## src/rtl/mips_ex_alu_arb.sv

```systemverilog
// EX-stage shared ALU arbiter.
// Three requesters share one EX datapath: the regular ALU, the AGU and the
// BJP comparator. BJP normally has priority over ALU/AGU. ALU and AGU take
// turns round-robin. A starve counter promotes ALU/AGU over BJP once BJP has
// won STARVE_LIMIT times in a row while ALU/AGU was waiting. The datapath
// result is captured into a single-entry valid/ready output register.
module mips_ex_alu_arb #(
  parameter int DW           = 32,
  parameter int STARVE_LIMIT = 4
) (
  input  logic          clk,
  input  logic          rst_n,
  input  logic          flush,
  input  logic          alu_valid,
  output logic          alu_ready,
  input  logic [DW-1:0] alu_op1,
  input  logic [DW-1:0] alu_op2,
  input  logic [13:0]   alu_op,
  input  logic          agu_valid,
  output logic          agu_ready,
  input  logic [DW-1:0] agu_op1,
  input  logic [DW-1:0] agu_op2,
  input  logic          bjp_valid,
  output logic          bjp_ready,
  input  logic [DW-1:0] bjp_op1,
  input  logic [DW-1:0] bjp_op2,
  input  logic [5:0]    bjp_cmp,
  output logic          dp_alu_req,
  output logic          dp_agu_req,
  output logic          dp_bjp_req,
  output logic [DW-1:0] dp_op1,
  output logic [DW-1:0] dp_op2,
  output logic [13:0]   dp_alu_op,
  output logic [5:0]    dp_bjp_cmp,
  input  logic [DW-1:0] dp_res,
  input  logic          dp_cmp_res,
  output logic          o_valid,
  input  logic          o_ready,
  output logic [DW-1:0] o_res,
  output logic          o_cmp,
  output logic [1:0]    o_src,
  output logic          o_err
);

  localparam logic [3:0] LIM     = 4'(STARVE_LIMIT);
  localparam logic [1:0] SRC_ALU = 2'd0;
  localparam logic [1:0] SRC_AGU = 2'd1;
  localparam logic [1:0] SRC_BJP = 2'd2;

  // rr_q: 0 = ALU is next in the ALU/AGU round-robin, 1 = AGU
  logic [3:0]    starve_q, starve_d;
  logic          rr_q, rr_d;
  logic          o_valid_q, o_valid_d;
  logic [DW-1:0] o_res_q, o_res_d;
  logic          o_cmp_q, o_cmp_d;
  logic [1:0]    o_src_q, o_src_d;
  logic          o_err_q, o_err_d;

  logic can_accept, grant_en, aa_valid, promoted, pick_agu;
  logic gnt_alu, gnt_agu, gnt_bjp, gnt_aa, gnt_any, illegal;
  logic [1:0] src;

  // Grant decision: at most one winner, nothing while blocked or flushing
  always_comb begin
    can_accept = ~o_valid_q | o_ready;
    grant_en   = can_accept & ~flush;
    aa_valid   = alu_valid | agu_valid;
    promoted   = aa_valid & (starve_q == LIM);
    pick_agu   = agu_valid & (~alu_valid | rr_q);
    gnt_bjp    = grant_en & bjp_valid & ~promoted;
    gnt_aa     = grant_en & aa_valid & ~gnt_bjp;
    gnt_alu    = gnt_aa & ~pick_agu;
    gnt_agu    = gnt_aa & pick_agu;
    gnt_any    = gnt_aa | gnt_bjp;
    illegal    = (gnt_alu & ~$onehot(alu_op)) | (gnt_bjp & ~$onehot(bjp_cmp));
    src        = gnt_bjp ? SRC_BJP : (gnt_agu ? SRC_AGU : SRC_ALU);
  end

  assign alu_ready  = gnt_alu;
  assign agu_ready  = gnt_agu;
  assign bjp_ready  = gnt_bjp;
  assign dp_alu_req = gnt_alu;
  assign dp_agu_req = gnt_agu;
  assign dp_bjp_req = gnt_bjp;

  // Datapath drive: only the winner's fields, zero otherwise (AGU opcode stays 0)
  always_comb begin
    dp_op1     = '0;
    dp_op2     = '0;
    dp_alu_op  = '0;
    dp_bjp_cmp = '0;
    if (gnt_alu) begin
      dp_op1    = alu_op1;
      dp_op2    = alu_op2;
      dp_alu_op = alu_op;
    end else if (gnt_agu) begin
      dp_op1 = agu_op1;
      dp_op2 = agu_op2;
    end else if (gnt_bjp) begin
      dp_op1     = bjp_op1;
      dp_op2     = bjp_op2;
      dp_bjp_cmp = bjp_cmp;
    end
  end

  // Next state for starve counter, round-robin pointer and output register
  always_comb begin
    starve_d  = starve_q;
    rr_d      = rr_q;
    o_valid_d = o_valid_q;
    o_res_d   = o_res_q;
    o_cmp_d   = o_cmp_q;
    o_src_d   = o_src_q;
    o_err_d   = o_err_q;

    if (flush || !aa_valid || gnt_aa)
      starve_d = '0;
    else if (gnt_bjp && (starve_q != LIM))
      starve_d = starve_q + 4'd1;

    if (gnt_alu)
      rr_d = 1'b1;
    else if (gnt_agu)
      rr_d = 1'b0;

    if (gnt_any) begin
      o_valid_d = 1'b1;
      o_res_d   = illegal ? '0 : dp_res;
      o_cmp_d   = gnt_bjp & ~illegal & dp_cmp_res;
      o_src_d   = src;
      o_err_d   = illegal;
    end else if (flush || o_ready) begin
      o_valid_d = 1'b0;
    end
  end

  // State registers with synchronous active-low reset
  always_ff @(posedge clk) begin
    if (!rst_n) begin
      starve_q  <= '0;
      rr_q      <= 1'b0;
      o_valid_q <= 1'b0;
      o_res_q   <= '0;
      o_cmp_q   <= 1'b0;
      o_src_q   <= SRC_ALU;
      o_err_q   <= 1'b0;
    end else begin
      starve_q  <= starve_d;
      rr_q      <= rr_d;
      o_valid_q <= o_valid_d;
      o_res_q   <= o_res_d;
      o_cmp_q   <= o_cmp_d;
      o_src_q   <= o_src_d;
      o_err_q   <= o_err_d;
    end
  end

  assign o_valid = o_valid_q;
  assign o_res   = o_res_q;
  assign o_cmp   = o_cmp_q;
  assign o_src   = o_src_q;
  assign o_err   = o_err_q;

endmodule

```

## config.mk

```make
export PLATFORM = asap7
export DESIGN_NAME = mips_ex_alu_arb
export DESIGN_NICKNAME = d
export VERILOG_FILES = /design/src/rtl/mips_ex_alu_arb.sv
export SDC_FILE = /design/constraint.sdc
export NUM_CORES = 1
export LEC_CHECK = 0
export ABC_AREA = 0
export BUFFER_PORTS_ARGS = -buffer_cell BUFx2_ASAP7_75t_R
export CAP_MARGIN = 0
export CORE_ASPECT_RATIO = 1.2
export CORE_MARGIN = 3
export CORE_UTILIZATION = 45
export CORNER = BC
export DETAILED_ROUTE_END_ITERATION = 10
export PLACE_DENSITY = 0.89
export SLEW_MARGIN = 20
export SYNTH_ARGS = -nofsm -noshare
export SYNTH_HDL_FRONTEND = slang
export SYNTH_SLANG_ARGS = --single-unit
```

## constraint.sdc

```tcl
# times in ps, capacitances in fF
create_clock -name clk -period 400 [get_ports clk]
set_input_delay 40 -clock clk [delete_from_list [all_inputs] [get_ports clk]]
set_output_delay 40 -clock clk [all_outputs]
set_load 1 [all_outputs]
```

* Word-level counts from Yosys, hierarchy flattened
Cells that the tools add are included.
** Operators by class
- $add $sub $neg :: 19
- Equal/unequal tests :: 4
- Muxes and demuxes :: 17
- Bitwise logic cells :: 28
- Reductions and logical operators :: 8
** Operator list (number)
- $mux W32 :: 7
- $add A1 B1 Y2 :: 10
- $mux W6 :: 3
- $mux W14 :: 1
- $and A1 B1 Y1 :: 13
- $add A2 B2 Y3 :: 4
- $not A1 Y1 :: 10
- $mux W1 :: 5
- $or A1 B1 Y1 :: 5
- $add A3 B2 Y4 :: 1
- $add A3 B3 Y4 :: 1
- $add A4 B1 Y4 const B :: 1
- $add A4 B4 Y4 :: 1
- $eq A4 B1 Y1 const B :: 1
- $eq A4 B3 Y1 const B :: 1
- $ne A4 B3 Y1 const B :: 1
- $reduce_bool A2 Y1 :: 2
- $add A3 B2 Y3 :: 1
- $eq A3 B1 Y1 const B :: 1
- $logic_or A1 B1 Y1 :: 3
- $mux W2 :: 1
- $reduce_or A2 Y1 :: 1
- $logic_and A1 B1 Y1 :: 1
- $logic_not A1 Y1 :: 1
** Word-level totals
- Bits in registers :: 42
- Bits of input ports :: 252
- Output and inout port bits :: 127
- Word-level logic and storage cells :: 83

* Longest topological paths before layout
Gate-level depths: netlist of run 1.
- Word-level depth :: 13
- Depth in mapped cells :: 9
- Mapped depth without buffers :: 7

* Least setup slack after synthesis of run 1
Ideal clock, no wire load.
- Kind :: register to output
- From :: reg starve_q[1]
- To :: out dp_op1[23]
- Arrival time :: 193.8 ps
- Required time :: 360.0 ps
- Slack :: 166.2 ps
- Cell stages (with the launch flop) :: 9
- Buffers on the path :: 2
- Cell sequence :: DFFHQNx1 NAND2x1 OA31x2 NAND2x2 INVx2 BUFx3 BUFx3 AO21x1 OA21x2
** On the way
- Longest elaborated chain between the ends :: 9
- Elaborated cells on any way between the ends :: 11
- Classes of those cells :: 1 x eq/ne; 3 x mux; 7 x bitwise
** Ends and longest elaborated chain
- start, declared :: RTL line 51 : logic [3:0] starve_q, starve_d;
- start signal, assigned :: RTL line 148 : starve_q <= starve_d;
- $eq A4 B3 Y1 * :: RTL line 68 : promoted = aa_valid & (starve_q == LIM);
- $and A1 B1 Y1 * :: RTL line 68
- $not A1 Y1 * :: RTL line 70 : gnt_bjp = grant_en & bjp_valid & ~promoted;
- $and A1 B1 Y1 * :: RTL line 70
- via bjp_ready :: RTL line 24 : output logic bjp_ready,
- $not A1 Y1 :: RTL line 71 : gnt_aa = grant_en & aa_valid & ~gnt_bjp;
- $and A1 B1 Y1 :: RTL line 71
- $and A1 B1 Y1 :: RTL line 73 : gnt_agu = gnt_aa & pick_agu;
- $mux W32 :: RTL line 96 : end else if (gnt_agu) begin
- $mux W32 * :: RTL line 92 : if (gnt_alu) begin
- end, declared :: RTL line 31 : output logic [DW-1:0] dp_op1,
The timed path passes the listed nets; every way through them passes the cells marked *.

* Final worst setup path of run 1
- From :: reg o_valid_q, in the netlist o_valid
- To :: out dp_op2[16]
** On the way
- Longest elaborated chain between the ends :: 10
- Elaborated cells on any way between the ends :: 13
- Classes of those cells :: 3 x mux; 10 x bitwise
** Ends and longest elaborated chain
- start, declared :: RTL line 53 : logic o_valid_q, o_valid_d;
- start signal, assigned :: RTL line 150 : o_valid_q <= o_valid_d;
- $not A1 Y1 * :: RTL line 65 : can_accept = ~o_valid_q | o_ready;
- $or A1 B1 Y1 * :: RTL line 65
- $and A1 B1 Y1 * :: RTL line 66 : grant_en = can_accept & ~flush;
- $and A1 B1 Y1 (2 in series) :: RTL line 70
- $not A1 Y1 :: RTL line 71
- $and A1 B1 Y1 :: RTL line 71
- $and A1 B1 Y1 :: RTL line 73
- $mux W32 :: RTL line 96
- $mux W32 * :: RTL line 92
- end, declared :: RTL line 32 : output logic [DW-1:0] dp_op2,
Mark *: on every way between the ends. The rest lies on a longest branch, timed or not.

==> results.env, run 1 <==
DRTANTENNAVIOLNETS=0
FP.DIEAREA_UM2=298
SYN_NETS=773
WHS_PS=16.6
AREA_DELTA_SYNTH_FINAL_PCT=48.9
WORST_PATH_LARGEST_CELL_DELAY_PS=42
P_PER_AREA_nW_PER_UM2=7140
FINALWEIGHTEDCONGESTION=0.700
HOLD_BUFFERS=0
MAIN_COMBINATIONAL_CELL_FAMILY_BY_AREA_AFTER_SYNTHESIS='compound AO/OA/AOI/OAI gates'
REG2REG_FROM='starve_q[1]'
M4ROUTEDLENGTH_UM=741
FINAL_LAYOUT_SIZE_SUFFIX_GT1_SHARE_PCT=70.6
CORE.ROWCOUNT=44
SYNTH_TOP_FLOP_CELL='DFFHQNx1_ASAP7_75t_R'
CP_COMMON_CELL='BUFx3_ASAP7_75t_R'
CTS-ROOT-BUF='BUFx4_ASAP7_75t_R'
DETAILED_PLACE_HPWL_UM=2730
START_KIND='flop'
HOLD_END='rr_q'
YS_FF_LATCH=42
ROUTE.DETAILED.VIAS_PER_INST=7.09
CTS_TREE='done'
CRITICAL_PATH.SLOWEST_CELL='DFFHQNx1_ASAP7_75t_R'
YOSYS_WARNINGS=1
SETUP_REPAIR_AFTER_GLOBAL_ROUTING_MISSED_ITS_MARGIN='no'
GRT_PASS1_VIAS=6441
SHARE_CLK_OF_TOTAL_POWER_PCT=23.2
PLACEABLE_CORE_AREA_UM2=121
SYNTH_COMPOUND_AREA_SHARE_PCT=48.6
TIMING.FINAL.HOLD_VIOLATIONS=0
CLKSINKCOUNT=42
ENDPOINTS_FAILING_SETUP=0
WORSTREGTOREGCELLS=6
TIMING.SETUP.CRITICAL_PATH_CLASS='reg -> out'
YOSYS.AREA_SHARE.XOR_XNOR_PCT=2.98
SLEW_HEADROOM_PCT=48.1
SWSHARE_PCT=29.1
FINAL_MIN_PERIOD_OVER_CLOCK_PERIOD_PCT=91.2
IO-PIN-COUNT=379
WL_PER_CELL_UM=3.26
CTS_MAX_PATH_BUFFERS=2
COMBPWRFRAC_PCT=47.7
DRT_WL_TOTAL_UM=3090
SETUP-TNS-FINAL_PS=0
MAPPEDNETLISTAREA_UM2=56.8
POST_SYNTHESIS_CELLS=520
M2WIRELENGTH_UM=786
CP.REQUIRED_PS=360
NETLIST.AREA_LEADER.SHARE_PCT=29.5
WORST_PATH_MAXIMUM_FANOUT=69
MAX_CAP_VIOL_COUNT=0
SYNTH.AREA.TOP_CELLS='OA21x2_ASAP7_75t_R (29%), DFFHQNx1_ASAP7_75t_R (22%), AO21x1_ASAP7_75t_R (15%), BUFx2_ASAP7_75t_R (5.5%), AND3x2_ASAP7_75t_R (4.7%)'
DR_TOTAL_VIAS=6722
DIE-WIDTH_UM=16.3
POST_SYNTH_AND_OR_NAND_NOR_AREA_FRACTION_PCT=15.0
FIRST_PASS_GRT_WIRE_LENGTH_UM=4200
SKEW_PS=2.40
GLOBALROUTE.TOTALOVERFLOW=0
WORSTPATHCELLLIST='NOR2x1 > NOR2x2 > BUFx3 > NAND2x2 > INVx2 > BUFx3 > AO21x1 > OA21x2 > BUFx2'
SYNTH_ASYNC_SR_FLOP_SHARE_PCT=0
N_ANTENNA_CELL=0
DR.FIRST_ITER.DRC_COUNT=248
ROUTE.M3.WL_UM=1070
HOLD_PATH_STARTPOINT='rst_n'
H_TREE_LEVELS=2
POST_CTS.REPAIR.SETUP_BUFFERS=0
SHARE_SEQ_OF_TOTAL_POWER_PCT=29.1
FINAL_NETS=1112
CTS_BUFFERS=5
N_FILL_CELL=661
P_INT_mW=0.429
DRC=0
FLOORPLAN.INITIALDENSITY_PCT=46.9
FINAL_CORE_UTILIZATION_PCT=69.8
HOLD_PATH.CLASS='in -> reg'
TOTAL_POWER_mW=0.604
ADDER_AND_MAJORITY_CELL_FRACTION_OF_THE_SYNTHESIZED_AREA_PCT=0.590
LARGEST_NET_DEGREE_AT_THE_START_OF_GLOBAL_ROUTING=81
POWER.LEAKAGE_nW=54.2
RUN_STATUS='completed'
END_KIND='output port'
PEAK_VDD_IR_uV=3950
CTS.REPAIR.RESIZED=0
CLK-INSERTION-DELAY-LATE_PS=42
POST_SYNTH_NUM_CELL_TYPES=36
DIE-HEIGHT_UM=18.3
SYNTH_TOP_CELL_BY_AREA='OA21x2_ASAP7_75t_R'
GRT_UTIL_ALL_LAYERS_PCT=11.8
TIMING_WORST_SLEW_PIN_VALUE_PS=166
REG_TO_REG_SLACK_SETUP_PS=125
HOLD_PATH_DEPTH=2
POST-ROUTE-MIN-PERIOD_PS=365
POST_SYNTH.CELL_AREA_AVG_UM2=0.109
DRT-PASS1-ITER-COUNT=6
RR_ENDPOINT='o_res[14]'
IO_BUFFERS=378
YOSYSSEQAREASHARE_PCT=21.6
NETSWITCHINGPOWER_mW=0.176
MAXSLEWVIOLCOUNT=0
CRITPATHARRIVALTIME_PS=325
CLOCK.FMAX_MHz=2740
CTS.CLK_SLEW.WORST_PATHS_PS=18
## through the flow
stage	cell area (um2)	worst slack (ps)	cells
2_1_floorplan	56.8	166	520
3_3_place_gp	83.3	94.9	940
3_5_place_dp	83.3	90.5	940
4_1_cts	84.6	53.1	948
5_1_grt	84.6	31.5	948
6_report	84.6	35.1	948
## power by group through the flow
stage | combinational [mW] | clock (mW) | sequential (mW)
finish | 0.288 | 0.140 | 0.176
global route | 0.300 | 0.145 | 0.176
CTS | 0.289 | 0.141 | 0.176
detailed placement | 0.288 | 0 | 0.182
global placement | 0.285 | 0 | 0.182
floorplan | 0.177 | 0 | 0.181
## Yosys cell counts, types with 5 or more instances
library cell and number:
INVx1_ASAP7_75t_R 46, AO21x1_ASAP7_75t_R 98, DFFHQNx1_ASAP7_75t_R 42, BUFx6f_ASAP7_75t_R 5, BUFx3_ASAP7_75t_R 5, XNOR2x1_ASAP7_75t_R 5, NOR2x1_ASAP7_75t_R 8, NAND2x1_ASAP7_75t_R 5
BUFx2_ASAP7_75t_R 43, AND3x1_ASAP7_75t_R 28, AND3x2_ASAP7_75t_R 26, OA21x2_ASAP7_75t_R 164
## how the worst max path moves through the flow
stage                start          to  slack, ps  cells past startpoint
6_report           o_valid  dp_op2[16]         35                      9
5_1_grt            o_valid   dp_op2[7]         31                      9
3_5_place_dp       o_ready  dp_op1[12]         91                     10
2_1_floorplan  starve_q[1]  dp_op1[23]        166                      8
3_3_place_gp       o_ready   dp_op1[8]         95                     10
4_1_cts            o_valid  dp_op1[12]         53                      9
## cells in the final DEF (no fill, tap or decap), types with 2 or more instances in the layout
| cell | netlist | final |
|---|---|---|
| AND4x1_ASAP7_75t_R | 2 | 2 |
| AND2x2_ASAP7_75t_R | 3 | 3 |
| OA21x2_ASAP7_75t_R | 164 | 164 |
| OA211x2_ASAP7_75t_R | 4 | 4 |
| INVx1_ASAP7_75t_R | 46 | 46 |
| NAND2x1_ASAP7_75t_R | 5 | 5 |
| XNOR2x1_ASAP7_75t_R | 5 | 5 |
| OR2x2_ASAP7_75t_R | 3 | 3 |
| OR3x1_ASAP7_75t_R | 4 | 4 |
| BUFx4_ASAP7_75t_R | 0 | 5 |
| NAND2x2_ASAP7_75t_R | 2 | 2 |
| AOI21x1_ASAP7_75t_R | 2 | 2 |
| DFFHQNx1_ASAP7_75t_R | 42 | 42 |
| NOR2x1_ASAP7_75t_R | 8 | 8 |
| XOR2x2_ASAP7_75t_R | 4 | 4 |
| OAI21x1_ASAP7_75t_R | 4 | 4 |
| AND3x1_ASAP7_75t_R | 28 | 28 |
| AO21x1_ASAP7_75t_R | 98 | 97 |
| BUFx2_ASAP7_75t_R | 43 | 378 |
| AND3x2_ASAP7_75t_R | 26 | 26 |
| BUFx3_ASAP7_75t_R | 5 | 6 |
| AO22x1_ASAP7_75t_R | 2 | 2 |
| AND3x4_ASAP7_75t_R | 2 | 2 |
## flip-flops by register name, summed over array words and instances (netlist names)
signal,cells
o_res,32
starve_q,4
o_src,2
o_cmp,1
o_err,1
o_valid,1
rr_q,1
## critical path, delay by kind of cell (launching register included)
kind / cells / cell delay [ps]
AO/OA/AOI/OAI: 2 / 47
flip-flops: 1 / 42
buffers and inverters: 4 / 94
AND/OR/NAND/NOR: 3 / 59
## kinds of logic after synthesis
| group | count (synthesis) |
|---|---|
| compound gates | 279 |
| buf+inv | 100 |
| fa+ha+maj | 2 |
| xor+xnor | 10 |
| flops | 42 |
| simple gates | 87 |
## area by class of cell
cell class	instances	area [um2]	area share, %
repair buffers	385	28.2	33.4
inverters	47	2.07	2.45
clock buffers	8	1.30	1.53
multi-input cells	378	38.2	45.2
flip-flops and latches	42	12.2	14.5
well taps	88	2.57	3.03
## metal layers
metal | track usage (%) | part of all wire, %
M2 | 18.4 | 25
M7 | 0.358 | 0.36
M6 | 1.38 | 1.2
M3 | 17.7 | 35
M5 | 9.67 | 14
M4 | 13.1 | 24
Power figures use the tool's default switching activity.
==> run 2: changes to the inputs <==
- BUFFER_PORTS_ARGS: -buffer_cell BUFx2_ASAP7_75t_R -> not set
- DONT_BUFFER_PORTS: not set -> 1
- PLACE_DENSITY: 0.89 -> not set
- clock period: 400 -> 310 ps (I/O delays scaled with it)
==> run 2 against run 1 <==
Compared with the run above: the flow now finishes with violations (setup timing); global-route usage decreased by 2.0 points; utilization fell by 21 points; sequential cell count unchanged; sequential power grew 29%; die area is the same; wire length fell by 16%; non-clock buffer count shrank 358; register-to-register slack got worse by 76 ps; final cell count decreased by 38%; first-iteration DRC count shrank 18%; design area down 30%; critical path type unchanged; largest power group unchanged.
==> results.env, run 2 (synthesis gave the netlist of run 1 again) <==
RUN_STATUS='finished with violations'
VIOLATED_CHECKS='setup timing'
CRITICAL_PATH.SLOWEST_CELL='DFFHQNx2_ASAP7_75t_R'
CTS_MAX_PATH_BUFFERS=2
PEAK_VDD_IR_uV=4340
SETUP-TNS-FINAL_PS=-5.57
POST-PLACE-WS_PS=29.7
CTS_TREE='done'
WORST_PATH_MAXIMUM_FANOUT=80
H_TREE_LEVELS=2
SKEW_PS=2.07
CORE.ROWCOUNT=44
END_KIND='output port'
DRTANTENNAVIOLNETS=0
CP.REQUIRED_PS=279
CTS-ROOT-BUF='BUFx4_ASAP7_75t_R'
DRT_WL_TOTAL_UM=2590
WORSTPATHCELLLIST='OAI21x1 > NOR3x1 > OA211x2 > BUFx6f > OA21x2 > AO21x1 > OA21x2'
START_KIND='flop'
IO-PIN-COUNT=379
ENDPOINTS_FAILING_SETUP=5
DETAILED_PLACE_HPWL_UM=2260
DR.FIRST_ITER.DRC_COUNT=204
GRT_UTIL_ALL_LAYERS_PCT=9.78
TIMING_WORST_SLEW_PIN_VALUE_PS=133
WORST_PATH_LARGEST_CELL_DELAY_PS=55
FLOORPLAN.INITIALDENSITY_PCT=46.9
GRT_PASS1_VIAS=4780
POWER.LEAKAGE_nW=38.3
LEADING_CELL_TYPES_IN_THE_LAYOUT_FILL_AND_TAPS_EXCLUDED='OA21x2_ASAP7_75t_R (164), AO21x1_ASAP7_75t_R (97), INVx1_ASAP7_75t_R (46), DFFHQNx1_ASAP7_75t_R (41), AND3x1_ASAP7_75t_R (28)'
PLACEABLE_CORE_AREA_UM2=121
FIN_WS_PS=-1.86
DIE-HEIGHT_UM=18.3
DRC=0
SETUP_REPAIR_AFTER_GLOBAL_ROUTING_MISSED_ITS_MARGIN='no'
MOSTFREQUENTLAYOUTCELL='OA21x2_ASAP7_75t_R'
MAXSLEWVIOLCOUNT=0
GLOBALROUTE.TOTALOVERFLOW=0
FIRST_PASS_GRT_WIRE_LENGTH_UM=3460
FINALWEIGHTEDCONGESTION=0.615
FP.DIEAREA_UM2=298
SLEW_HEADROOM_PCT=58.4
ROUTE.DETAILED.VIAS_PER_INST=8.44
DR_TOTAL_VIAS=4980
TIMING.SETUP.CRITICAL_PATH_CLASS='reg -> out'
CTS_BUFFERS=5
CRITPATHARRIVALTIME_PS=281
FINAL_NETS=754
LARGEST_REG_FLOPS=32
FINAL_LAYOUT_SIZE_SUFFIX_GT1_SHARE_PCT=49.8
TIMING.FINAL.HOLD_VIOLATIONS=0
CLK-INSERTION-DELAY-LATE_PS=42
CLKSINKCOUNT=42
DP.CELLS=564
P_PER_AREA_nW_PER_UM2=11200
IO_BUFFERS=0
N_ANTENNA_CELL=0
FINISH.CELL_COUNT_WITHOUT_FILLERS=590
N_FILL_CELL=663
SEQUENTIAL_CELL_AREA_IN_THE_FINAL_LAYOUT_UM2=12.3
CLOCK.FMAX_MHz=3210
TOTAL_POWER_mW=0.657
LARGEST_NET_DEGREE_AT_THE_START_OF_GLOBAL_ROUTING=81
CTS.CLK_SLEW.WORST_PATHS_PS=19
MAX_CAP_VIOL_COUNT=0
CP_COMMON_CELL='OA21x2_ASAP7_75t_R'
FINAL_MIN_PERIOD_OVER_CLOCK_PERIOD_PCT=101
DRT-PASS1-ITER-COUNT=4
DIE-WIDTH_UM=16.3
WL_PER_CELL_UM=4.38
HOLD_PATH.CLASS='in -> reg'
POST-ROUTE-MIN-PERIOD_PS=312
WHS_PS=1.64
AREA_DELTA_SYNTH_FINAL_PCT=3.57
MULTI_INPUT_COMB_AREA_UM2=38.2
==> run 2: final timing paths <==
kind | from | endpoint | slack, ps | depth (start not counted)
min | dp_res[31] | o_res[31] | 2 | 2
min reg2reg | o_src[1] | o_src[1] | 49 | 2
max | starve_q[0] | dp_op2[4] | -2 | 7
max reg2reg | starve_q[0] | o_res[5] | 49 | 6
==> run 2: report_power, final <==
group	internal, mW	switching (mW)	leakage (nW)
Sequential	0.222	0.00428	6.88
Combinational	0.134	0.115	30.2
Clock	0.111	0.0705	1.15
Total	0.467	0.190	38.3
==> run 2: per-stage QoR <==
stage / cell area, um2 / utilization (%)
after detailed placement: 56.2 / 46.3
after floorplan: 56.8 / -
final: 58.8 / 48.5
after CTS: 57.8 / 47.7
after global placement: 56.2 / 46.3
after global routing: 58.8 / 48.5
==> run 2: routing by layer <==
metal  wire length [um]  part of all wire, %  global-route usage (%)  up-vias
M7                    0                    0                       0        -
M6                    0                    0                       0        0
M5                  537                   21                    11.6        4
M4                  662                   26                    13.0      236
M3                  801                   31                    13.1      568
M2                  584                   23                    12.9     2397
M1                    -                    -                       -     1775
==> run 2: cell type report <==
class | instances | share of cell area [%]
timing repair buffer | 27 | 4.14
sequential | 42 | 20.8
tap | 88 | 4.36
inverter | 47 | 3.52
clock buffer | 8 | 2.21
multi-input combinational | 378 | 64.9
==> run 2: repair_timing <==
item / 4_1_cts / 5_1_grt
endpoints found under the hold margin: 7 / 12
setup buffers: 1 / 2
pin swaps: 1 / 0
gates resized for setup: 0 / 1
hold buffers: 3 / 12
endpoints found under the setup margin: 28 / 4
==> run 2: critical path: cells and delay by family, from the launching register on <==
family                 cells  cell delay, ps
DFF                        1              55
buffers and inverters      1              23
and+or+nand+nor            1              14
AOI/OAI and AO/OA          5             107
==> run 3: changes to the inputs <==
- CORE_ASPECT_RATIO: 1.2 -> 1.4
==> run 3 against run 2 <==
Compared with the run above: the run now ends clean; via count rose by 0.96%; fmax grew 4.1%; final cell count is 3.2% higher; clock skew rose by 0.065 ps.
==> results.env, run 3 (synthesis gave the netlist of run 1 again) <==
ROUTE.DETAILED.VIAS_PER_INST=8.26
IO-PIN-COUNT=379
REG2REG_FROM='starve_q[1]'
DRC=0
CTS.CLK_SLEW.WORST_PATHS_PS=18
RUN_STATUS='completed'
RR_ENDPOINT='o_res[28]'
DETAILED_PLACE_HPWL_UM=2240
FLOORPLAN.INITIALDENSITY_PCT=46.4
GRT_UTIL_ALL_LAYERS_PCT=9.52
DR_TOTAL_VIAS=5028
CTS_TREE='done'
TIMING_WORST_SLEW_PIN_VALUE_PS=107
WHS_PS=1.93
CTS_BUFFERS=5
HOLD_PATH.CLASS='in -> reg'
H_TREE_LEVELS=2
CLOCK.FMAX_MHz=3340
MOSTFREQUENTLAYOUTCELL='OA21x2_ASAP7_75t_R'
SETUP-TNS-FINAL_PS=0
FIN_WS_PS=10.4
FINALWEIGHTEDCONGESTION=0.604
DRTANTENNAVIOLNETS=0
DRT-PASS1-ITER-COUNT=4
FIRST_PASS_GRT_WIRE_LENGTH_UM=3380
POST-PLACE-WS_PS=42.3
CTS.REPAIR.RESIZED=0
HOLD_END='o_res[10]'
DPL-INSTANCE-AREA_UM2=56.7
START_KIND='flop'
CLKSINKCOUNT=42
CORE.ROWCOUNT=48
FINAL_MIN_PERIOD_OVER_CLOCK_PERIOD_PCT=96.6
WL_PER_CELL_UM=4.26
HOLD_PATH_DEPTH=2
P_PER_AREA_nW_PER_UM2=11000
SKEW_PS=2.13
PEAK_VDD_IR_uV=5560
LARGEST_NET_DEGREE_AT_THE_START_OF_GLOBAL_ROUTING=66
CTS-ROOT-BUF='BUFx4_ASAP7_75t_R'
WORSTREGTOREGCELLS=6
DR.FIRST_ITER.DRC_COUNT=161
CP.REQUIRED_PS=279
TOTAL_POWER_mW=0.659
MAXSLEWVIOLCOUNT=0
CTS_MAX_PATH_BUFFERS=2
ENDPOINTS_FAILING_SETUP=0
CRITPATHARRIVALTIME_PS=269
MAX_CAP_VIOL_COUNT=0
REG_TO_REG_SLACK_SETUP_PS=70
GLOBALROUTE.TOTALOVERFLOW=0
N_ANTENNA_CELL=0
TIMING.SETUP.CRITICAL_PATH_CLASS='reg -> out'
WORST_PATH_MAXIMUM_FANOUT=34
TIMING.FINAL.HOLD_VIOLATIONS=0
FP.DIEAREA_UM2=299
PLACEABLE_CORE_AREA_UM2=122
LEADING_CELL_TYPES_IN_THE_LAYOUT_FILL_AND_TAPS_EXCLUDED='OA21x2_ASAP7_75t_R (164), AO21x1_ASAP7_75t_R (97), INVx1_ASAP7_75t_R (46), DFFHQNx1_ASAP7_75t_R (42), AND3x1_ASAP7_75t_R (28)'
DRT_WL_TOTAL_UM=2590
DIE-WIDTH_UM=15.5
POWER.LEAKAGE_nW=38.7
FIN_AREA_UM2=59.9
FINAL_NETS=765
SETUP_REPAIR_AFTER_GLOBAL_ROUTING_MISSED_ITS_MARGIN='no'
SLEW_HEADROOM_PCT=66.4
POST-ROUTE-MIN-PERIOD_PS=300
IO_BUFFERS=0
LARGEST_REG_FLOPS=32
END_KIND='output port'
GRT_PASS1_VIAS=4774
CLK-INSERTION-DELAY-LATE_PS=43
AREA_DELTA_SYNTH_FINAL_PCT=5.49
DIE-HEIGHT_UM=19.3
FINAL_LAYOUT_SIZE_SUFFIX_GT1_SHARE_PCT=50.7
HOLD_PATH_STARTPOINT='dp_res[10]'
## run 3: power breakdown
group          switching (mW)  total, mW  internal (mW)
Clock                  0.0704      0.181          0.111
Sequential            0.00432      0.227          0.222
Combinational           0.116      0.251          0.135
## run 3: per-stage QoR
step | utilization [%] | cells
floorplan | - | 520
global placement | 46.3 | 575
detailed placement | 46.3 | 575
CTS | 47.6 | 587
global route | 48.9 | 609
finish | 48.9 | 609
## run 3: how the worst max path moves through the flow
stage	from	end	slack [ps]
3_3_place_gp	starve_q[0]	o_res[24]	47
5_1_grt	starve_q[1]	dp_op2[16]	2
6_report	starve_q[0]	dp_op1[17]	10
4_1_cts	starve_q[0]	dp_op2[10]	3
3_5_place_dp	starve_q[0]	o_res[26]	42
2_1_floorplan	starve_q[1]	dp_op1[23]	85
## run 3: area by class of cell
class	count	area (um2)
timing repair buffer	37	3.19
clock buffer	8	1.30
fill	680	62.5
tap	96	2.80
multi-input combinational	379	38.3
sequential	42	12.2
inverter	47	2.07
## run 3: per-layer routing
layer	wire, um	GRT usage, %	vias to the layer above
M1	-	-	1798
M2	578	11.5	2450
M3	880	14.2	576
M4	714	14.3	204
M5	419	8.84	0
M6	0	0	0
M7	0	0	-
## run 3: critical path: stages (launching register included)
cell	delay (ps)
DFFHQNx1_ASAP7_75t_R	55
OAI21x1_ASAP7_75t_R	19
OA31x2_ASAP7_75t_R	31
NAND2x2_ASAP7_75t_R	21
INVx2_ASAP7_75t_R	22
BUFx6f_ASAP7_75t_R	26
AO21x1_ASAP7_75t_R	22
OA21x2_ASAP7_75t_R	15
## run 3: timing repair
item | 4_1_cts | 5_1_grt
endpoints found under the hold margin | 8 | 19
setup buffers | 0 | 2
hold buffers | 4 | 19
endpoints found under the setup margin | 0 | 66
